This run uses the IHP SG13G2 PDK with a modified .lib file. The gates' delay, capacitance and power values were changed, so the results differ from those of the original IHP SG13G2. The other PDK files (.lef, .gds, wire RC) are unchanged.

## src/rtl/lfsr_clt_sampler.sv

```systemverilog
// Consumer of a 151-bit, 7-bit-per-step LFSR: sums NUM_SUM fresh samples, re-centres the sum
// to a signed zero-mean value and hands it out through a 2-entry valid/ready buffer.
module lfsr_clt_sampler #(
   parameter int SAMPLE_W = 7,
   parameter int NUM_SUM  = 4,
   localparam int OUT_W   = SAMPLE_W + $clog2(NUM_SUM)
) (
   input  logic             clk,
   input  logic             rst,
   input  logic             seed_valid,
   input  logic [150:0]     seed,
   output logic             lfsr_set,
   output logic [150:0]     lfsr_seed,
   output logic             lfsr_advance,
   input  logic [150:0]     lfsr_state,
   output logic             out_valid,
   input  logic             out_ready,
   output logic [OUT_W-1:0] out_data,
   output logic             seeded
);

   localparam int CNT_W = $clog2(NUM_SUM);
   localparam logic [CNT_W-1:0] LAST_CNT = CNT_W'(NUM_SUM - 1);

   typedef enum logic {S_UNSEEDED, S_ACCUM} state_t;

   state_t           r_state;
   logic [OUT_W-1:0] r_acc;
   logic [CNT_W-1:0] r_cnt;
   logic [OUT_W-1:0] r_buf0;
   logic [OUT_W-1:0] r_buf1;
   logic [1:0]       r_count;
   logic             r_valid;
   logic             r_seeded;

   logic             w_step;
   logic             w_last;
   logic             w_push;
   logic             w_pop;
   logic [OUT_W-1:0] w_sample;
   logic [OUT_W-1:0] w_sum;
   logic [OUT_W-1:0] w_centred;
   logic [1:0]       w_count_next;
   logic             w_unused_state;

   assign lfsr_set  = seed_valid;
   assign lfsr_seed = seed;

   assign w_sample = {{CNT_W{1'b0}}, lfsr_state[SAMPLE_W-1:0]};
   assign w_sum    = r_acc + w_sample;
   // Subtracting NUM_SUM*2^(SAMPLE_W-1) from an OUT_W-bit sum is exactly an MSB flip.
   assign w_centred = {~w_sum[OUT_W-1], w_sum[OUT_W-2:0]};

   // The stall test uses the buffer count before any pop, so a full buffer never steps.
   assign w_step       = (r_state == S_ACCUM) && (r_count != 2'd2) && !seed_valid;
   assign w_last       = (r_cnt == LAST_CNT);
   assign w_push       = w_step && w_last;
   assign w_pop        = r_valid && out_ready;
   assign w_count_next = r_count + {1'b0, w_push} - {1'b0, w_pop};

   assign w_unused_state = ^lfsr_state[150:SAMPLE_W];

   assign lfsr_advance = w_step;
   assign out_valid    = r_valid;
   assign out_data     = r_buf0;
   assign seeded       = r_seeded;

   always_ff @(posedge clk or posedge rst) begin
      if (rst) begin
         r_state  <= S_UNSEEDED;
         r_acc    <= '0;
         r_cnt    <= '0;
         r_buf0   <= '0;
         r_buf1   <= '0;
         r_count  <= 2'd0;
         r_valid  <= 1'b0;
         r_seeded <= 1'b0;
      end else if (seed_valid) begin
         r_state  <= S_ACCUM;
         r_acc    <= '0;
         r_cnt    <= '0;
         r_buf0   <= '0;
         r_buf1   <= '0;
         r_count  <= 2'd0;
         r_valid  <= 1'b0;
         r_seeded <= 1'b1;
      end else begin
         if (w_step) begin
            if (w_last) begin
               r_acc <= '0;
               r_cnt <= '0;
            end else begin
               r_acc <= w_sum;
               r_cnt <= r_cnt + 1'b1;
            end
         end

         // A push can only meet a pop at count 1, where the new entry becomes head.
         case ({w_push, w_pop})
            2'b10: begin
               if (r_count == 2'd0) r_buf0 <= w_centred;
               else                 r_buf1 <= w_centred;
            end
            2'b01:   r_buf0 <= r_buf1;
            2'b11:   r_buf0 <= w_centred;
            default: ;
         endcase

         r_count <= w_count_next;
         r_valid <= (w_count_next != 2'd0);
      end
   end

endmodule

```

## config.mk

```make
export PLATFORM = ihp-sg13g2
export DESIGN_NAME = lfsr_clt_sampler
export DESIGN_NICKNAME = d
export VERILOG_FILES = /design/src/rtl/lfsr_clt_sampler.sv
export SDC_FILE = /design/constraint.sdc
export NUM_CORES = 1
export LEC_CHECK = 0
export ABC_CLOCK_PERIOD_IN_PS = 3100
export BUFFER_PORTS_ARGS = -buffer_cell sg13g2_buf_2
export CAP_MARGIN = 15
export CORE_ASPECT_RATIO = 0.9
export CORE_MARGIN = 25
export CORE_UTILIZATION = 30
export CTS_CLUSTER_DIAMETER = 150
export DETAILED_ROUTE_END_ITERATION = 8
export HOLD_SLACK_MARGIN = 0.1
export LIB_FILES = /design/modified/sg13g2_stdcell_typ_1p20V_25C.lib
export PLACE_DENSITY = 0.88
export SETUP_SLACK_MARGIN = 0.15
export SYNTH_ARGS = -nofsm -noshare
export SYNTH_HDL_FRONTEND = slang
export SYNTH_SLANG_ARGS = --single-unit
```

## constraint.sdc

```tcl
create_clock -name clk -period 3.1 [get_ports clk]
set_input_delay 0.62 -clock clk [delete_from_list [all_inputs] [get_ports clk]]
set_output_delay 0.62 -clock clk [all_outputs]
set_load 0.02 [all_outputs]
```

## ihp-sg13g2_excerpts/config.mk

```make
# Some lines of ihp-sg13g2/config.mk
# A value set with ?= is a default, which the design's own settings replace.
export DONT_USE_CELLS += \
sg13g2_lgcp_1 \
sg13g2_sighold \
sg13g2_slgcp_1 \
sg13g2_dfrbp_2
export IO_PLACER_V ?= Metal2
export IO_PLACER_H ?= Metal3
export CORE_MARGIN ?= 17.5
export PLACE_DENSITY ?= 0.65
export MIN_ROUTING_LAYER    ?= Metal2
export MAX_ROUTING_LAYER    ?= Metal5
```

## ihp-sg13g2_excerpts/tech.lef

```lef
# Some lines of ihp-sg13g2/lef/sg13g2_tech.lef
LAYER Metal1
  TYPE ROUTING ;
  DIRECTION HORIZONTAL ;
  PITCH 0.42 ;
  WIDTH 0.16 ;
END Metal1
LAYER Metal2
  TYPE ROUTING ;
  DIRECTION VERTICAL ;
  PITCH 0.48 ;
  WIDTH 0.20 ;
END Metal2
LAYER Metal3
  TYPE ROUTING ;
  DIRECTION HORIZONTAL ;
  PITCH 0.42 ;
  WIDTH 0.20 ;
END Metal3
LAYER Metal4
  TYPE ROUTING ;
  DIRECTION VERTICAL ;
  PITCH 0.48 ;
  WIDTH 0.20 ;
END Metal4
LAYER Metal5
  TYPE ROUTING ;
  DIRECTION HORIZONTAL ;
  PITCH 0.42 ;
  WIDTH 0.20 ;
END Metal5
# Some lines of ihp-sg13g2/lef/sg13g2_stdcell.lef
SITE CoreSite
  CLASS CORE ;
  SIZE 0.48 BY 3.78 ;
END CoreSite
```

## ihp-sg13g2_excerpts/setRC.tcl

```tcl
# Some lines of ihp-sg13g2/setRC.tcl
# kohm/um and pF/um, for estimates until the routed wires are extracted.
set_layer_rc -layer Metal2 -resistance 2.53519E-03 -capacitance 1.69121E-04
set_layer_rc -layer Metal3 -resistance 1.54329E-03 -capacitance 1.82832E-04
set_layer_rc -layer Metal4 -resistance 6.31424E-04 -capacitance 1.66454E-04
set_layer_rc -layer Metal5 -resistance 6.84051E-04 -capacitance 8.57431E-05
set_wire_rc -signal -resistance 2.07259E-03 -capacitance 1.73072E-04
set_wire_rc -clock -resistance 2.48603E-03 -capacitance 1.44812E-04
```

## ihp-sg13g2_excerpts/modified/cells.lib

```liberty
/* modified .lib (not the original values) */
/* Excerpt of the modified library that the flow read. It holds, for a selection of cell families,
   the type with the most total area after synthesis (run 1). Some cells of the worst setup path
   after synthesis (run 1) are included. Delay tables are given for some arcs of that path, cut to
   the rows and columns near its slews and loads. Where several tables fit an arc's edges, the
   slowest sets its delay; tables that set no delay on this path are left out. Further tables are
   examples, with their first few index points only. Other cells, attributes and tables are omitted.
   */
/* /design/modified/sg13g2_stdcell_typ_1p20V_25C.lib (modified) */
library (sg13g2_stdcell_typ_1p20V_25C) {
  delay_model : table_lookup;
  capacitive_load_unit (1,pf);
  leakage_power_unit : "1pW";
  time_unit : "1ns";
  voltage_unit : "1V";
  nom_voltage : 1.2;
  power_lut_template (POWER_7x7ds1) {
    variable_1 : input_transition_time;
    variable_2 : total_output_net_capacitance;
  }
  lu_table_template (TIMING_DELAY_7x7ds1) {
    variable_1 : input_net_transition;
    variable_2 : total_output_net_capacitance;
  }
  power_lut_template (passive_POWER_7x1ds1) {
    variable_1 : input_transition_time;
  }
  cell (sg13g2_a22oi_1) {
    area : 10.8486;
    cell_leakage_power : 140.254;
    pin (Y) {
      direction : "output";
      function : "!((A1*A2)+(B1*B2))";
      max_capacitance : 0.3;
      timing () {
        related_pin : "A2";
        timing_sense : negative_unate;
        timing_type : combinational;
        when : "(A1 * B1)";
        cell_rise (TIMING_DELAY_7x7ds1) {
          index_1 ("0.0186, 0.0966");
          index_2 ("0.001, 0.0234");
          values ( \
            "0.119713, 0.374731", \
            "0.178303, 0.440604" \
          );
        }
      }
    }
    pin (A1) {
      direction : "input";
      capacitance : 0.00285532;
      rise_capacitance : 0.00283412;
      fall_capacitance : 0.00287652;
    }
    pin (A2) {
      direction : "input";
      capacitance : 0.00284803;
      rise_capacitance : 0.0028953;
      fall_capacitance : 0.00280078;
    }
    pin (B1) {
      direction : "input";
      capacitance : 0.00279484;
      rise_capacitance : 0.00292105;
      fall_capacitance : 0.00266864;
    }
    pin (B2) {
      direction : "input";
      capacitance : 0.00277416;
      rise_capacitance : 0.00283249;
      fall_capacitance : 0.00271584;
    }
  }
  cell (sg13g2_and2_1) {
    area : 9.072;
    cell_leakage_power : 169.26;
    pin (X) {
      direction : "output";
      function : "(A*B)";
      max_capacitance : 0.3;
      timing () {
        related_pin : "A";
        timing_sense : positive_unate;
        timing_type : combinational;
        cell_rise (TIMING_DELAY_7x7ds1) {
          index_1 ("0.0186, 0.0966, 0.174");
          index_2 ("0.001, 0.0234, 0.039");
          values ( \
            "0.0994462, 0.202623, 0.268178", \
            "0.147731, 0.252368, 0.317808", \
            "0.179416, 0.285293, 0.351072" \
          );
        }
      }
    }
    pin (A) {
      direction : "input";
      capacitance : 0.00272054;
      rise_capacitance : 0.00272248;
      fall_capacitance : 0.00271859;
    }
    pin (B) {
      direction : "input";
      capacitance : 0.00271365;
      rise_capacitance : 0.00277077;
      fall_capacitance : 0.00265653;
    }
  }
  cell (sg13g2_buf_1) {
    area : 7.2576;
    cell_leakage_power : 98.1821;
    pin (X) {
      direction : "output";
      function : "A";
      max_capacitance : 0.3;
      timing () {
        related_pin : "A";
        timing_sense : positive_unate;
        timing_type : combinational;
        cell_rise (TIMING_DELAY_7x7ds1) {
          index_1 ("0.0186, 0.0966, 0.174");
          index_2 ("0.001, 0.0234, 0.039");
          values ( \
            "0.0790244, 0.183351, 0.252637", \
            "0.131929, 0.237273, 0.306671", \
            "0.165023, 0.271539, 0.340805" \
          );
        }
      }
      internal_power () {
        related_pin : "A";
        rise_power (POWER_7x7ds1) {
          index_1 ("0.0186, 0.0966, 0.174");
          index_2 ("0.001, 0.0234");
          values ( \
            "0.0109717, 0.0117589", \
            "0.0104507, 0.0110959", \
            "0.0105236, 0.0109969" \
          );
        }
      }
    }
    pin (A) {
      direction : "input";
      capacitance : 0.0028066;
      rise_capacitance : 0.00284299;
      fall_capacitance : 0.00277022;
    }
  }
  cell (sg13g2_dfrbpq_1) {
    area : 48.9888;
    cell_leakage_power : 444.149;
    pin (Q) {
      direction : "output";
      function : "IQ";
      max_capacitance : 0.3;
      timing () {
        related_pin : "CLK";
        timing_sense : non_unate;
        timing_type : rising_edge;
        cell_rise (TIMING_DELAY_7x7ds1) {
          index_1 ("0.0186, 0.0966, 0.174");
          index_2 ("0.001, 0.0234, 0.039");
          values ( \
            "0.298556, 0.423172, 0.505906", \
            "0.370317, 0.496031, 0.578986", \
            "0.419344, 0.544828, 0.627762" \
          );
        }
      }
    }
    pin (CLK) {
      direction : "input";
      capacitance : 0.00321283;
      rise_capacitance : 0.00344445;
      fall_capacitance : 0.00294261;
      internal_power () {
        rise_power (passive_POWER_7x1ds1) {
          index_1 ("0.0186, 0.0966");
          values ( \
            "0.0125934, 0.012153" \
          );
        }
      }
    }
    pin (D) {
      direction : "input";
      capacitance : 0.00164676;
      rise_capacitance : 0.00163505;
      fall_capacitance : 0.00165848;
    }
    pin (RESET_B) {
      direction : "input";
      capacitance : 0.00590053;
      rise_capacitance : 0.00591204;
      fall_capacitance : 0.00589092;
    }
    ff (IQ,IQN) {
      clear : "RESET_B'";
      clocked_on : "CLK";
      next_state : "D";
    }
  }
  cell (sg13g2_inv_1) {
    area : 5.4432;
    cell_leakage_power : 107.735;
    pin (Y) {
      direction : "output";
      function : "!(A)";
      max_capacitance : 0.3;
      timing () {
        related_pin : "A";
        timing_sense : negative_unate;
        timing_type : combinational;
        cell_rise (TIMING_DELAY_7x7ds1) {
          index_1 ("0.0186, 0.0966");
          index_2 ("0.001, 0.0234");
          values ( \
            "0.0224155, 0.0925376", \
            "0.0434184, 0.138843" \
          );
        }
      }
    }
    pin (A) {
      direction : "input";
      capacitance : 0.00349829;
      rise_capacitance : 0.00356142;
      fall_capacitance : 0.00343517;
    }
  }
  cell (sg13g2_mux2_1) {
    area : 18.144;
    cell_leakage_power : 322.704;
    pin (X) {
      direction : "output";
      function : "(!S*A0)+(S*A1)";
      max_capacitance : 0.3;
      timing () {
        related_pin : "A0";
        timing_sense : positive_unate;
        timing_type : combinational;
        cell_rise (TIMING_DELAY_7x7ds1) {
          index_1 ("0.0186, 0.0966, 0.174");
          index_2 ("0.001, 0.0234");
          values ( \
            "0.139972, 0.265091", \
            "0.202892, 0.328601", \
            "0.245709, 0.373" \
          );
        }
      }
    }
    pin (A0) {
      direction : "input";
      capacitance : 0.00247469;
      rise_capacitance : 0.00251248;
      fall_capacitance : 0.00243689;
    }
    pin (A1) {
      direction : "input";
      capacitance : 0.0025673;
      rise_capacitance : 0.00260494;
      fall_capacitance : 0.00252966;
    }
    pin (S) {
      direction : "input";
      capacitance : 0.00449478;
      rise_capacitance : 0.00453597;
      fall_capacitance : 0.00445359;
    }
  }
  cell (sg13g2_nand2_1) {
    area : 7.2576;
    cell_leakage_power : 88.5577;
    pin (Y) {
      direction : "output";
      function : "!(A*B)";
      max_capacitance : 0.3;
    }
    pin (A) {
      direction : "input";
      capacitance : 0.00271277;
      rise_capacitance : 0.00275198;
      fall_capacitance : 0.00267357;
    }
    pin (B) {
      direction : "input";
      capacitance : 0.00279943;
      rise_capacitance : 0.00291027;
      fall_capacitance : 0.00268859;
    }
  }
  cell (sg13g2_nand3_1) {
    area : 9.072;
    pin (Y) {
      direction : "output";
      function : "!(A*B*C)";
      max_capacitance : 0.3;
      timing () {
        related_pin : "A";
        timing_sense : negative_unate;
        timing_type : combinational;
        cell_fall (TIMING_DELAY_7x7ds1) {
          index_1 ("0.3294, 0.6408");
          index_2 ("0.001, 0.0234, 0.039");
          values ( \
            "0.165463, 0.476147, 0.63667", \
            "0.215497, 0.614584, 0.806711" \
          );
        }
      }
    }
    pin (A) {
      direction : "input";
      capacitance : 0.00270698;
      rise_capacitance : 0.0027408;
      fall_capacitance : 0.00267317;
    }
    pin (B) {
      direction : "input";
      capacitance : 0.00282892;
      rise_capacitance : 0.00292802;
      fall_capacitance : 0.00272983;
    }
    pin (C) {
      direction : "input";
      capacitance : 0.00280042;
      rise_capacitance : 0.00291423;
      fall_capacitance : 0.0026866;
    }
  }
  cell (sg13g2_nor2_1) {
    area : 7.2576;
    cell_leakage_power : 77.1189;
    pin (Y) {
      direction : "output";
      function : "!(A+B)";
      max_capacitance : 0.3;
      timing () {
        related_pin : "B";
        timing_sense : negative_unate;
        timing_type : combinational;
        cell_fall (TIMING_DELAY_7x7ds1) {
          index_1 ("0.174, 0.3294");
          index_2 ("0.001, 0.0234");
          values ( \
            "0.059998, 0.169573", \
            "0.0757561, 0.226115" \
          );
        }
      }
    }
    pin (A) {
      direction : "input";
      capacitance : 0.00328393;
      rise_capacitance : 0.00325315;
      fall_capacitance : 0.00331471;
    }
    pin (B) {
      direction : "input";
      capacitance : 0.00315258;
      rise_capacitance : 0.00323219;
      fall_capacitance : 0.00307297;
    }
  }
  cell (sg13g2_o21ai_1) {
    area : 9.072;
    cell_leakage_power : 120.308;
    pin (Y) {
      direction : "output";
      function : "!((A1+A2)*B1)";
      max_capacitance : 0.3;
      timing () {
        related_pin : "A1";
        timing_sense : negative_unate;
        timing_type : combinational;
        cell_rise (TIMING_DELAY_7x7ds1) {
          index_1 ("0.0186, 0.0966, 0.174");
          index_2 ("0.001, 0.0234");
          values ( \
            "0.104273, 0.348858", \
            "0.148743, 0.39941", \
            "0.177659, 0.442673" \
          );
        }
      }
    }
    pin (A1) {
      direction : "input";
      capacitance : 0.00374242;
      rise_capacitance : 0.00384524;
      fall_capacitance : 0.0036396;
    }
    pin (A2) {
      direction : "input";
      capacitance : 0.00370807;
      rise_capacitance : 0.00391557;
      fall_capacitance : 0.00350056;
    }
    pin (B1) {
      direction : "input";
      capacitance : 0.00356269;
      rise_capacitance : 0.00366258;
      fall_capacitance : 0.0034628;
    }
  }
  cell (sg13g2_or2_1) {
    area : 9.072;
    cell_leakage_power : 141.321;
    pin (X) {
      direction : "output";
      function : "(A+B)";
      max_capacitance : 0.3;
      timing () {
        related_pin : "A";
        timing_sense : positive_unate;
        timing_type : combinational;
        cell_rise (TIMING_DELAY_7x7ds1) {
          index_1 ("0.0186, 0.0966, 0.174");
          index_2 ("0.001, 0.0234");
          values ( \
            "0.0597487, 0.129681", \
            "0.0991422, 0.16963", \
            "0.124547, 0.195956" \
          );
        }
      }
    }
    pin (A) {
      direction : "input";
      capacitance : 0.00234531;
      rise_capacitance : 0.00233634;
      fall_capacitance : 0.00235428;
    }
    pin (B) {
      direction : "input";
      capacitance : 0.00218226;
      rise_capacitance : 0.00223151;
      fall_capacitance : 0.00213301;
    }
  }
  cell (sg13g2_xnor2_1) {
    area : 14.5152;
    cell_leakage_power : 200.61;
    pin (Y) {
      direction : "output";
      function : "!(A^B)";
      max_capacitance : 0.3;
      timing () {
        related_pin : "B";
        timing_sense : non_unate;
        timing_type : combinational;
        cell_fall (TIMING_DELAY_7x7ds1) {
          index_1 ("0.174, 0.3294, 0.6408");
          index_2 ("0.001, 0.0234");
          values ( \
            "0.0883223, 0.216963", \
            "0.109924, 0.271391", \
            "0.135248, 0.355777" \
          );
        }
      }
      internal_power () {
        related_pin : "B";
        rise_power (POWER_7x7ds1) {
          index_1 ("0.0186, 0.0966");
          index_2 ("0.001, 0.0234, 0.039");
          values ( \
            "0.0148752, 0.0148134, 0.0144759", \
            "0.0142447, 0.0145395, 0.0144678" \
          );
        }
      }
    }
    pin (A) {
      direction : "input";
      capacitance : 0.00573423;
      rise_capacitance : 0.00576808;
      fall_capacitance : 0.00570037;
    }
    pin (B) {
      direction : "input";
      capacitance : 0.00519008;
      rise_capacitance : 0.0052118;
      fall_capacitance : 0.00516835;
    }
  }
}
```

Results with the modified .lib:
==> Word level (Yosys, flattened, before mapping) <==
Cells that the tools add are included.
Widths: inputs -> output; s select.
{ "op_classes": {"n_addsub": 4, "eq_ne": 7, "muxes": 14, "bitwise_logic": 1, "n_reduce_logical": 12} }
{ "op_table": {"columns": ["operator", "count"], "rows": [
  ["$mux 9", 8],
  ["$pmux 9 s3", 1],
  ["$add 9x7->9", 1],
  ["$mux 2", 4],
  ["$eq 2x2->1 const B", 3],
  ["$reduce_bool 2->1", 3],
  ["$logic_and 1x1->1", 4],
  ["$ne 2x2->1 const B", 2],
  ["$reduce_and 2->1", 2],
  ["$reduce_bool 4->1", 1],
  ["$ne 3x3->1 const B", 1],
  ["$add 2x1->2", 1],
  ["$add 2x1->2 const B", 1],
  ["$eq 2x1->1 const B", 1],
  ["$logic_not 2->1", 1],
  ["$sub 2x1->2", 1],
  ["$logic_not 1->1", 1],
  ["$mux 1", 1],
  ["$not 1->1", 1]
]} }
{ "totals": {"register_bits": 33, "inputBits": 306, "out_inout_bits": 164, "elab_cells": 45} }

==> Logic depth before layout (Yosys ltp) <==
Gate-level depths: netlist (run 1).
{ "depth": {"ltp_word": 8, "depth_mapped": 9, "ltp_nobuf": 8} }

==> Least setup slack after synthesis (run 1) <==
No wires, ideal clock.
{ "synth_timing": {"kind": "input to register", "startpoint": "input port lfsr_state[1]", "endpoint": "register r_acc[6]", "setup_ns": 0.294, "arrival_ns": 2.333, "t_required_ns": 2.806, "setup_slack_ns": 0.474, "stages": 8, "path_buffers": 0, "path_cell_list": "a22oi_1 nor2_1 a221oi_1 nand3_1 a21o_1 o21ai_1 xnor2_1 o21ai_1"} }
{ "synth_between": {"elab_chain_cells": 4} }
{ "synth_rtl": {"columns": ["element", "line", "rtl"], "rows": [
  ["from (decl)", "15", "input logic [150:0] lfsr_state,"],
  ["$add 9x7->9", "50", "assign w_sum = r_acc + w_sample;"],
  ["$mux 9", "89", "if (w_last) begin"],
  ["$mux 9", "88", "if (w_step) begin"],
  ["$mux 9", "78", "end else if (seed_valid) begin"],
  ["to (signal assigned)", "93", "r_acc <= w_sum;"],
  ["to (decl)", "28", "logic [OUT_W-1:0] r_acc;"]
]} }
No other way between the ends. The select of a mux whose other input is x is not followed.
A chain may end at the register's enable or synchronous reset.

==> Worst setup path in the final report (run 1) <==
{ "layout_timing": {"startpoint": "register r_acc[1]", "endpoint": "register r_buf0[6] (netlist: out_data[6])"} }
{ "layout_between": {"elab_chain_cells": 4} }
{ "layout_rtl": {"columns": ["element", "line", "rtl"], "rows": [
  ["$add 9x7->9 *", "50", null],
  ["$mux 9", "101", "if (r_count == 2'd0) r_buf0 <= w_centred;"],
  ["$pmux 9 s3 *", "99", "case ({w_push, w_pop})"],
  ["$mux 9 *", "78", null],
  ["to (signal assigned)", "101", null],
  ["to (signal assigned)", "104", "2'b01: r_buf0 <= r_buf1;"],
  ["to (signal assigned)", "105", "2'b11: r_buf0 <= w_centred;"],
  ["to (decl)", "30", "logic [OUT_W-1:0] r_buf0;"]
]} }
Mark *: on every way between the ends. The rest lies on a longest branch, timed or not. The select of a mux whose other input is x is not followed.

==> Cells and area after synthesis (run 1), for the excerpt's cell types <==
{ "synth_cell_usage": {"columns": ["cell_type", "count", "total_area_um2"], "rows": [
  ["dfrbpq_1", 33, 1616.6],
  ["buf_1", 159, 1154.0],
  ["xnor2_1", 15, 217.7],
  ["o21ai_1", 20, 181.4],
  ["nand2_1", 21, 152.4],
  ["nor2_1", 19, 137.9],
  ["a22oi_1", 11, 119.3],
  ["mux2_1", 5, 90.7],
  ["nand3_1", 7, 63.5],
  ["inv_1", 10, 54.4],
  ["and2_1", 2, 18.1],
  ["or2_1", 2, 18.1],
  ["other types (9)", 48, 504.4],
  ["all cells", 352, 4328.7]
]} }

==> Slew, load and delay along the worst setup path after synthesis (run 1) <==
No wires, ideal clock.
{ "synth_path_start": {"kind": "input to register", "input_arrival_ns": 0.6200} }
{ "synth_arcs": {"columns": ["cell_type", "arc", "edge_in_out", "in_slew_ns", "fanout", "output_load_pF", "cell_delay_ns"], "rows": [
  ["a22oi_1", "A2 -> Y", "fall -> rise", 0.0000, 2, 0.0065, 0.1678],
  ["nor2_1", "B -> Y", "rise -> fall", 0.1956, 3, 0.0112, 0.1148],
  ["a221oi_1", "B2 -> Y", "fall -> rise", 0.0819, 3, 0.0082, 0.3812],
  ["nand3_1", "A -> Y", "rise -> fall", 0.3369, 3, 0.0112, 0.3091],
  ["a21o_1", "A2 -> X", "fall -> fall", 0.2519, 1, 0.0035, 0.3457],
  ["o21ai_1", "B1 -> Y", "fall -> rise", 0.0642, 1, 0.0052, 0.0887],
  ["xnor2_1", "B -> Y", "rise -> fall", 0.1911, 3, 0.0109, 0.1493],
  ["o21ai_1", "A1 -> Y", "fall -> rise", 0.0970, 1, 0.0016, 0.1560]
]} }
{ "synth_capture": {"arrival_ns": 2.3325, "t_required_ns": 2.8064, "setup_slack_ns": 0.4739} }

Results with the modified .lib:
==> impl_results.md, run 1 <==
* Max-fanout violation count at 0
* FP Rows at 29
* Area leader, netlist: dfrbpq_1
* Area contributors post-synth: dfrbpq_1, buf_1, xnor2_1
* Syn Nets at 658
* Synth Register Bits at 33
* Die width at 177 um
* DRT iter0 DRCs at 94
* R2r startpoint: r_acc[1]
* Design Area, Final at 3690 um2
* Most frequent cells in the layout: dfrbpq_1, buf_2, nand2_1
* Final Max Tran Viols at 0
* Crit Path Max Fanout at 4
* Worst hold path class: register to register
* Multiplexer share of the synthesized area at under 10%
* Top Ports at 470
* Layout area overhead at -14.7%
* Leak pwr at approximately 1100 nW
* Crit path largest cell delay at 0.47 ns
* Period minus WS final at 2.80 ns
* Drt first pass iters at 6
* DR DRC count at 0
* Initial antenna violation count at 0
* Initial Util at 31.4%
* Tapcell count at 0
* Max Cap Violations at 0
* Critical Path Start Type: register
* Core Box Area at 13800 um2
* Final setup violation count at 0
* Die area at 29000 um2
* Inserted Clock Buffers at 9
* Antenna-violating nets left at 0
* Critical Path Start: r_acc[1]
* DP Area at approximately 3500 um2
* Crit. End Element: register
* CP bufs+invs at 0
* Crit-path slowest cell: a221oi_1
* WP data required at 3.19 ns
* All-layer global routing usage at 5.75%
* CP Class: register to register
* TritonCTS clock tree: done
* Global-route wire length before repair at 16.7 mm
* Syn_area_per_cell at 12.3 um2
* Clk_skew at 0.00626 ns
* Hpwl dp at 11.5 mm
* Non-filler cells, final at 250
* Vias in the first global route at roughly 1800
* Ys Warns at 1
* Worst skew pair latency at 0.39 ns
* Most common cell after layout, fill and taps aside: dfrbpq_1
* # nets final at 551
* Post-Syn Instances at 352
* Run status: finished clean
* FMAX at 0.357 GHz
* Main combinational cell family by area after synthesis: buffers and inverters
* Ratio of cells with drive above 1 in the final layout at 14.4%
* XOR/XNOR share of the synthesized area at 6.37%
* Vias per inst at roughly 7.1
* Routed wire length per instance at between 50 and 60 um
* DR vias at 1773
* CP delay by family, top: compound AO/OA/AOI/OAI gates
* Slew margin rel. at 77.0%
* Pwr dens at 476 nW/um2
* Compound-Gate Fraction of Synth Area at 11.3%
* Yosys top cell area share at 37.3%
* GP Congestion at 0.523
* Simple-gate share of the synthesized area at approximately 15%
* Setup TNS at 0 ns
* Maximum VDD drop at between 0.005 and 0.006 V
* Ant diodes at 0
* Post-synthesis sequential area ratio at between 30 and 40%
* Cells along the critical path: a22oi_1 > nor2_1 > a221oi_1 > nand3_1 > a21o_1 > o21ai_1 > xnor2_1 > o21ai_1
* Total grt overflow at 0
* I/O Buffers at 23
* Count of cell types in the netlist at 21
* Die H at 164 um
* Clk root buf: buf_4
* Hold path start: r_cnt[1]
* Dpl cells at 231
* RSZ-0062 raised after global routing: true
* PnR worst setup slack at 0.301 ns
* Total routed wirelength at ~13 mm
* DP Worst Slack at 0.0671 ns
* Clock tree buffer depth at 2
* Largest net degree at the start of global routing at 9
* Mapped cell area at 4330 um2
* Final period utilization at between 90% and 100%
* H-tree levels at 3
* Slew @ Worst Pin at 0.576 ns
* Sinks on Clock Net at 33
* Clock slew at the register clock pins of the worst setup and hold paths at around 0.07 ns
* Crit path DAT at 2.89 ns
* Most used cell, CP: o21ai_1
* Hold Vio Cnt, Final at 0
## where the power goes
part	switching, mW	internal, mW
logic	0.247	0.278
registers	0.0665	0.837
clock network	0.115	0.213
total	0.428	1.33
## per-stage QoR
step / utilization (%) / hold slack, ns / power, mW
2_1_floorplan: - / 0.519 / 1.40
3_5_place_dp: 25.3 / 0.549 / 1.44
5_1_grt: 26.8 / 0.574 / 1.84
6_report: 26.8 / 0.581 / 1.76
4_1_cts: 26.6 / 0.566 / 1.76
3_3_place_gp: 25.3 / 0.537 / 1.42
## final cells by class
type | count | area (um2)
multi-input combinational | 150 | 1510
fill | 957 | 10100
sequential | 33 | 1620
inverter | 10 | 54.4
timing repair buffer | 41 | 343
clock inverter | 7 | 38.1
clock buffer | 9 | 131
## repair_timing
action,CTS,global route
resized for setup,0,2
hold buffers,0,0
setup endpoints to repair,0,6
setup buffers,0,3
## cells by family after synthesis
logic type	count (synthesis)
AOI/OAI and AO/OA	48
xor gates and xnor gates	19
buffers and inverters	169
DFF	33
muxes	5
and+or+nand+nor	78
## worst paths after layout
kind	depth (start not counted)	to	slack, ns
worst min register to register	2	r_cnt[1]	0.58
worst min-delay path	2	r_cnt[1]	0.58
worst max register to register	8	out_data[6]	0.30
min in group asynchronous	2	r_cnt[0]	0.79
worst max-delay path	8	out_data[6]	0.30
max in group asynchronous	4	out_data[3]	1.49
## synth_stat cells
| master | number |
|---|---|
| a22oi_1 | 11 |
| or2_1 | 2 |
| dfrbpq_1 | 33 |
| nand2_1 | 21 |
| nor3_1 | 7 |
| a221oi_1 | 4 |
| xnor2_1 | 15 |
| and2_1 | 2 |
| nand4_1 | 2 |
| nand3b_1 | 3 |
| xor2_1 | 4 |
| nor2b_1 | 7 |
| o21ai_1 | 20 |
| a21oi_1 | 10 |
| inv_1 | 10 |
| nand2b_1 | 8 |
| mux2_1 | 5 |
| a21o_1 | 3 |
| nand3_1 | 7 |
| buf_1 | 159 |
| nor2_1 | 19 |
## metal layers
| layer | wire length (um) | vias up | GRT usage (%) |
|---|---|---|---|
| Metal5 | 898 | - | 1.52 |
| Metal4 | 661 | 26 | 1.43 |
| Metal3 | 6090 | 100 | 9.43 |
| Metal2 | 5170 | 836 | 10.7 |
| Metal1 | - | 811 | - |
## state kept, by name, summed over array words and instances, names as in the netlist
name and flops:
r_acc 9, out_valid 1, r_cnt 2, seeded 1, out_data 9, r_count 2, r_buf1 9
## worst reg2reg max path, stage by stage, from the launching register on
cell      delay, ns
dfrbpq_1       0.44
a22oi_1        0.29
nor2_1         0.17
a221oi_1       0.47
nand3_1        0.31
a21o_1         0.34
o21ai_1        0.10
xnor2_1        0.17
o21ai_1        0.21
No activity file was read; power rests on OpenSTA's default activity.
==> inputs of run 2 (changes only) <==
--- a/config.mk
+++ b/config.mk
@@ -8,14 +8,13 @@
 export ABC_CLOCK_PERIOD_IN_PS = 3100
 export BUFFER_PORTS_ARGS = -buffer_cell sg13g2_buf_2
 export CAP_MARGIN = 15
-export CORE_ASPECT_RATIO = 0.9
-export CORE_MARGIN = 25
-export CORE_UTILIZATION = 30
+export CORE_AREA = 17 17 146 149
 export CTS_CLUSTER_DIAMETER = 150
 export DETAILED_ROUTE_END_ITERATION = 8
+export DIE_AREA = 0 0 163 166
 export HOLD_SLACK_MARGIN = 0.1
 export LIB_FILES = /design/modified/sg13g2_stdcell_typ_1p20V_25C.lib
-export PLACE_DENSITY = 0.88
+export PLACE_DENSITY = 0.79
 export SETUP_SLACK_MARGIN = 0.15
 export SYNTH_ARGS = -nofsm -noshare
 export SYNTH_HDL_FRONTEND = slang
Results with the modified .lib:
==> run 2 against run 1 <==
Final area is 0.64% lower. Combinational power is 2% lower. Sequential share of layout area is 0.33 points higher.
==> impl_results.md, run 2 (synthesis results as in run 1) <==
* R2R depth at 8 (unchanged)
* Worst skew pair latency at 0.40 ns (was 0.39 ns)
* Hold Vio Cnt, Final at 0 (unchanged)
* All-layer global routing usage at 4.49% (was 5.75%)
* Hpwl dp at 7.80 mm (was 11.5 mm)
* Die width at 163 um (was 177 um)
* Initial Util at 26.2% (was 31.4%)
* Hold buffers post-CTS at 0 (unchanged)
* Total grt overflow at 0 (unchanged)
* Ratio of cells with drive above 1 in the final layout at 14.2% (was 14.4%)
* Non-filler cells, final at 247 (was 250)
* R2r startpoint: r_acc[0] (was r_acc[1])
* Die area at 27100 um2 (was 29000 um2)
* GP Congestion at 0.506 (was 0.523)
* Internal at 1.33 mW (about the same)
* Die H at 166 um (was 164 um)
* Drt first pass iters at 4 (was 6)
* Max-fanout violation count at 0 (unchanged)
* DR vias at 1714 (was 1773)
* Critical Path Start: r_acc[0] (was r_acc[1])
* FF-to-FF End: out_data[6] (unchanged)
* Antenna-violating nets left at 0 (unchanged)
* Core Box Area at 16500 um2 (was 13800 um2)
* Vias in the first global route at 1741 (was 1826)
* P_sw at 0.428 mW (about the same)
* Most frequent cells in the layout: dfrbpq_1, buf_2, nand2_1 (unchanged)
* Tapcell count at 0 (unchanged)
* Clock tree buffer depth at 2 (unchanged)
* TritonCTS clock tree: done (unchanged)
* Crit path largest cell delay at 0.46 ns (was 0.47 ns)
* RSZ-0062 raised after global routing: false (was true)
* Crit path DAT at 2.77 ns (was 2.89 ns)
* Hold path start: seed_valid (was r_cnt[1])
* Final setup violation count at 0 (unchanged)
* Leak pwr at 1440 nW (was 1120 nW)
* Largest net degree at the start of global routing at 9 (unchanged)
* Most common cell after layout, fill and taps aside: dfrbpq_1 (unchanged)
* Post-CTS Setup Bufs at 0 (unchanged)
* DRT iter0 DRCs at 117 (was 94)
* Worst Hold Depth at 2 (unchanged)
* Sinks on Clock Net at 33 (unchanged)
* Sequential power share at 51.7% (was 51.4%)
* DR DRC count at 0 (unchanged)
* I/O Buffers at 23 (unchanged)
* FMAX at 0.377 GHz (was 0.357 GHz)
* Clk root buf: buf_4 (unchanged)
* Layout area overhead at -15.3% (was -14.7%)
* Pwr dens at 479 nW/um2 (was 476 nW/um2)
* Fillers at 1167 (was 957)
* Clk_skew at 0.00654 ns (was 0.00626 ns)
* Run status: finished clean (unchanged)
* Vias per inst at 6.94 (was 7.09)
* WP data required at 3.21 ns (was 3.19 ns)
* Clock share of power at 19.0% (was 18.7%)
* Slew @ Worst Pin at 0.723 ns (was 0.576 ns)
* Critical Path Start Type: register (unchanged)
* Most used cell, CP: o21ai_1 (unchanged)
* Routed wire length per instance at 37.4 um (was 51.3 um)
* Maximum VDD drop at 0.00505 V (was 0.00545 V)
* Crit-path slowest cell: a221oi_1 (unchanged)
* Max Cap Violations at 0 (unchanged)
* Period minus WS final at 2.66 ns (was 2.80 ns)
* CP Class: register to register (unchanged)
* Ant diodes at 0 (unchanged)
* Global-route wire length before repair at 13.3 mm (was 16.7 mm)
* Number of gates resized after cts at 0 (unchanged)
* Net Sw Frac at 24.4% (about the same)
* Initial antenna violation count at 0 (unchanged)
* Slew margin rel. at 71.2% (was 77.0%)
* Worst hold path class: input pin to register (was register to register)
* Cells along the critical path: a22oi_1 > nor2_1 > a221oi_1 > nand3_1 > a21o_1 > o21ai_1 > xnor2_1 > o21ai_1 (unchanged)
* Flop2flop setup slack at 0.44 ns (was 0.30 ns)
* Hold Path End: seeded (was r_cnt[1])
* FP Rows at 34 (was 29)
* H-tree levels at 3 (unchanged)
* Inserted Clock Buffers at 9 (unchanged)
* Final Max Tran Viols at 0 (unchanged)
* Dpl cells at 231 (unchanged)
* Setup TNS at 0 ns (unchanged)
* Clock slew at the register clock pins of the worst setup and hold paths at 0.07 ns (about the same)
* Crit Path Max Fanout at 5 (was 4)
* Crit. End Element: register (unchanged)
* # nets final at 548 (was 551)
* Final period utilization at 85.7% (was 90.3%)
* Total routed wirelength at 9.23 mm (was 12.8 mm)
* Comb pwr share at 29.4% (was 29.9%)
* Top Ports at 470 (unchanged)
-- run 2: cell count changes in the layout (fill, tap and decap cells not counted) --
cell | before | now
buf_1 | 16 | 15
buf_2 | 25 | 23
dfrbpq_2 | 1 | 2
dfrbpq_1 | 32 | 31
-- run 2: power by group through the flow --
stage / clock, mW / sequential [mW] / combinational [mW]
after global routing: 0.357 / 0.922 / 0.571
final: 0.333 / 0.907 / 0.516
after CTS: 0.337 / 0.907 / 0.519
after global placement: 0 / 0.913 / 0.502
after floorplan: 0 / 0.930 / 0.468
after detailed placement: 0 / 0.920 / 0.519
-- run 2: final cells by class --
cell class | count | area (um2) | share of cell area, %
Multi-Input combinational cell | 150 | 1510 | 41.1
Clock inverter | 7 | 38.1 | 1.04
Timing Repair Buffer | 38 | 318 | 8.65
Inverter | 10 | 54.4 | 1.48
Clock buffer | 9 | 131 | 3.56
Sequential cell | 33 | 1620 | 44.2
-- run 2: stage by stage --
step / hold slack, ns / total power, mW / worst slack, ns / utilization [%] / cell area [um2]
6_report: 0.513 / 1.76 / 0.444 / 22.2 / 3670
5_1_grt: 0.484 / 1.85 / 0.169 / 22.2 / 3670
4_1_cts: 0.500 / 1.76 / 0.333 / 22.1 / 3660
3_5_place_dp: 0.559 / 1.44 / 0.0563 / 21.1 / 3490
3_3_place_gp: 0.543 / 1.41 / 0.203 / 21.1 / 3490
2_1_floorplan: 0.519 / 1.40 / 0.474 / - / 4330
-- run 2: worst max-delay path: cells and delay by family (launching register included) --
family           cells  cell delay [ns]
XOR/XNOR             1             0.18
AND/OR/NAND/NOR      2             0.41
flip-flops           1             0.43
AO/OA/AOI/OAI        5             1.34
-- run 2: worst max-delay path by stage --
| stage | depth (start not counted) | to | slack, ns |
|---|---|---|---|
| after floorplan | 8 | r_acc[6] | 0.47 |
| after global placement | 9 | r_acc[6] | 0.20 |
| after detailed placement | 9 | out_data[6] | 0.06 |
| after CTS | 8 | out_data[6] | 0.33 |
| after global routing | 8 | out_data[6] | 0.17 |
| final | 8 | out_data[6] | 0.44 |
-- run 2: layer usage --
layer	share of wire, %	wire (um)	track usage (%)
Metal5	0.054	5	0
Metal4	3.2	292	0.622
Metal3	52	4760	7.87
Metal2	45	4180	9.66
==> inputs of run 3 (changes only) <==
--- a/config.mk
+++ b/config.mk
@@ -8,14 +8,17 @@
 export ABC_CLOCK_PERIOD_IN_PS = 3100
 export BUFFER_PORTS_ARGS = -buffer_cell sg13g2_buf_2
 export CAP_MARGIN = 15
-export CORE_AREA = 17 17 146 149
+export CORE_ASPECT_RATIO = 0.9
+export CORE_MARGIN = 25
+export CORE_UTILIZATION = 30
 export CTS_CLUSTER_DIAMETER = 150
 export DETAILED_ROUTE_END_ITERATION = 8
-export DIE_AREA = 0 0 163 166
+export GPL_TIMING_DRIVEN = 0
 export HOLD_SLACK_MARGIN = 0.1
 export LIB_FILES = /design/modified/sg13g2_stdcell_typ_1p20V_25C.lib
-export PLACE_DENSITY = 0.79
+export PLACE_DENSITY = 0.88
 export SETUP_SLACK_MARGIN = 0.15
+export SKIP_CTS_REPAIR_TIMING = 1
 export SYNTH_ARGS = -nofsm -noshare
 export SYNTH_HDL_FRONTEND = slang
 export SYNTH_SLANG_ARGS = --single-unit
Results with the modified .lib:
==> run 3 against run 2 <==
Clock skew hardly changed. Maximum frequency decreased by 2.9%. Count of clock-buffer cells in the layout unchanged. Global-route usage up 4.2 points. Final area is 68% higher. Utilization up 23 points. Clock power barely moved. Power is 14% higher. Sequential share of layout area is 18 points lower.
==> impl_results.md, run 3 (synthesis results as in run 1) <==
* Run status: finished clean (unchanged)
* Total routed wirelength at 19.8 mm (was 9.23 mm)
* Leak pwr at 854 nW (was 1440 nW)
* CP Class: register to register (unchanged)
* Maximum VDD drop at 0.00723 V (was 0.00505 V)
* Pwr dens at 325 nW/um2 (was 479 nW/um2)
* WHS at 0.591 ns (was 0.513 ns)
* Die area at 29000 um2 (was 27100 um2)
* Final Core Density at 44.8% (was 22.2%)
* Initial Util at 31.4% (was 26.2%)
* Most frequent cells in the layout: buf_2, buf_1, dfrbpq_1 (was dfrbpq_1, buf_2, nand2_1)
* Storage cell area at 1620 um2 (about the same)
* Ratio of cells with drive above 1 in the final layout at 33.2% (was 14.2%)
* Metal3 WL post-DR at 10.8 mm (was 4.76 mm)
* Antenna-violating nets left at 0 (unchanged)
* Final period utilization at 88.2% (was 85.7%)
* Dpl cells at 537 (was 231)
* Clk root buf: buf_4 (unchanged)
* Layout area overhead at 42.7% (was -15.3%)
* All-layer global routing usage at 8.66% (was 4.49%)
* Fillers at 856 (was 1167)
* Non-filler cells, final at 555 (was 247)
* Tapcell count at 0 (unchanged)
* Max Cap Violations at 0 (unchanged)
* Slew @ Worst Pin at 0.419 ns (was 0.723 ns)
* Clock slew at the register clock pins of the worst setup and hold paths at 0.07 ns (about the same)
* Area of the multi-input gates at 1510 um2 (about the same)
* Total grt overflow at 0 (unchanged)
* Sinks on Clock Net at 33 (unchanged)
* Slew margin rel. at 83.3% (was 71.2%)
* TritonCTS clock tree: done (unchanged)
* Hold Vio Cnt, Final at 0 (unchanged)
* Critical Path Start Type: register (unchanged)
* Crit. End Element: register (unchanged)
* Die width at 177 um (was 163 um)
* FP Rows at 29 (was 34)
* Routed wire length per instance at 35.6 um (was 37.4 um)
* DRT iter0 DRCs at 133 (was 117)
* RSZ-0062 raised after global routing: true (was false)
* Period minus WS final at 2.73 ns (was 2.66 ns)
* Hpwl dp at 18.3 mm (was 7.80 mm)
* Wire length on Metal2 at 8.72 mm (was 4.18 mm)
* Die H at 164 um (was 166 um)
* FMAX at 0.366 GHz (was 0.377 GHz)
* Drt first pass iters at 4 (unchanged)
* GP Congestion at 0.741 (was 0.506)
* Most common cell after layout, fill and taps aside: buf_2 (was dfrbpq_1)
* Top Ports at 470 (unchanged)
* DR vias at 2654 (was 1714)
* Crit path DAT at 2.84 ns (was 2.77 ns)
* Design Area, Final at 6180 um2 (was 3670 um2)
* Final Max Tran Viols at 0 (unchanged)
* Ant diodes at 0 (unchanged)
* Clk_skew at 0.00703 ns (was 0.00654 ns)
* I/O Buffers at 174 (was 23)
* WP data required at 3.20 ns (was 3.21 ns)
* # nets final at 856 (was 548)
* PnR worst setup slack at 0.366 ns (was 0.444 ns)
* Vias per inst at 4.78 (was 6.94)
* Final setup violation count at 0 (unchanged)
* DR DRC count at 0 (unchanged)
* Inserted Clock Buffers at 9 (unchanged)
* DP Area at 5990 um2 (was 3490 um2)
* DP Worst Slack at -0.0508 ns (was 0.0563 ns)
* Clock tree buffer depth at 2 (unchanged)
* Max-fanout violation count at 0 (unchanged)
* Global-route wire length before repair at 25.9 mm (was 13.3 mm)
* Initial antenna violation count at 0 (unchanged)
* Crit Path Max Fanout at 5 (unchanged)
* Worst hold path class: register to register (was input pin to register)
* Metal4 wire length at 242 um (was 292 um)
* H-tree levels at 3 (unchanged)
* Largest net degree at the start of global routing at 9 (unchanged)
* Vias in the first global route at 2849 (was 1741)
* Worst skew pair latency at 0.40 ns (about the same)
* Core Box Area at 13800 um2 (was 16500 um2)
-- run 3: critical path: stages (launching register included) --
cell      delay (ns)
dfrbpq_1        0.46
a22oi_1         0.27
nor2_1          0.14
a221oi_1        0.40
nand3_1         0.36
a21o_1          0.35
o21ai_1         0.10
xnor2_1         0.18
o21ai_1         0.19
-- run 3: per-layer routing --
layer	GRT usage (%)	vias up	part of all wire (%)
Metal2	17.6	1197	44
Metal3	17.0	42	55
Metal4	0.110	0	1.2
Metal1	-	1415	-
Metal5	0	-	0
-- run 3: layout make-up --
class                           count  area share, %
Sequential cell                    33           26.2
Clock buffer                        9           2.11
Timing Repair Buffer              187           27.1
Clock inverter                      7          0.617
Inverter                           10          0.881
Multi-Input combinational cell    150           24.5
Buffer                            159           18.7
-- run 3: worst paths after layout --
check                           startpoint           to  slack (ns)  cells after the start
worst max-delay path              r_acc[0]  out_data[6]        0.37                      8
worst min-delay path              r_cnt[1]     r_cnt[1]        0.59                      2
worst max register to register    r_acc[0]  out_data[6]        0.37                      8
worst min register to register    r_cnt[1]     r_cnt[1]        0.59                      2
max in group asynchronous              rst     r_acc[7]        1.03                      5
min in group asynchronous              rst       seeded        0.97                      3
-- run 3: power by group --
group / internal, mW / switching (mW)
clock: 0.213 / 0.116
sequential: 0.837 / 0.0660
combinational: 0.426 / 0.349
total: 1.48 / 0.531
-- run 3: metrics by stage --
step                      power (mW)  setup TNS (ns)
final                           2.01               0
after global routing            2.10               0
after CTS                       2.01               0
after detailed placement        1.69         -0.0871
after global placement          1.66               0
after floorplan                 1.40               0
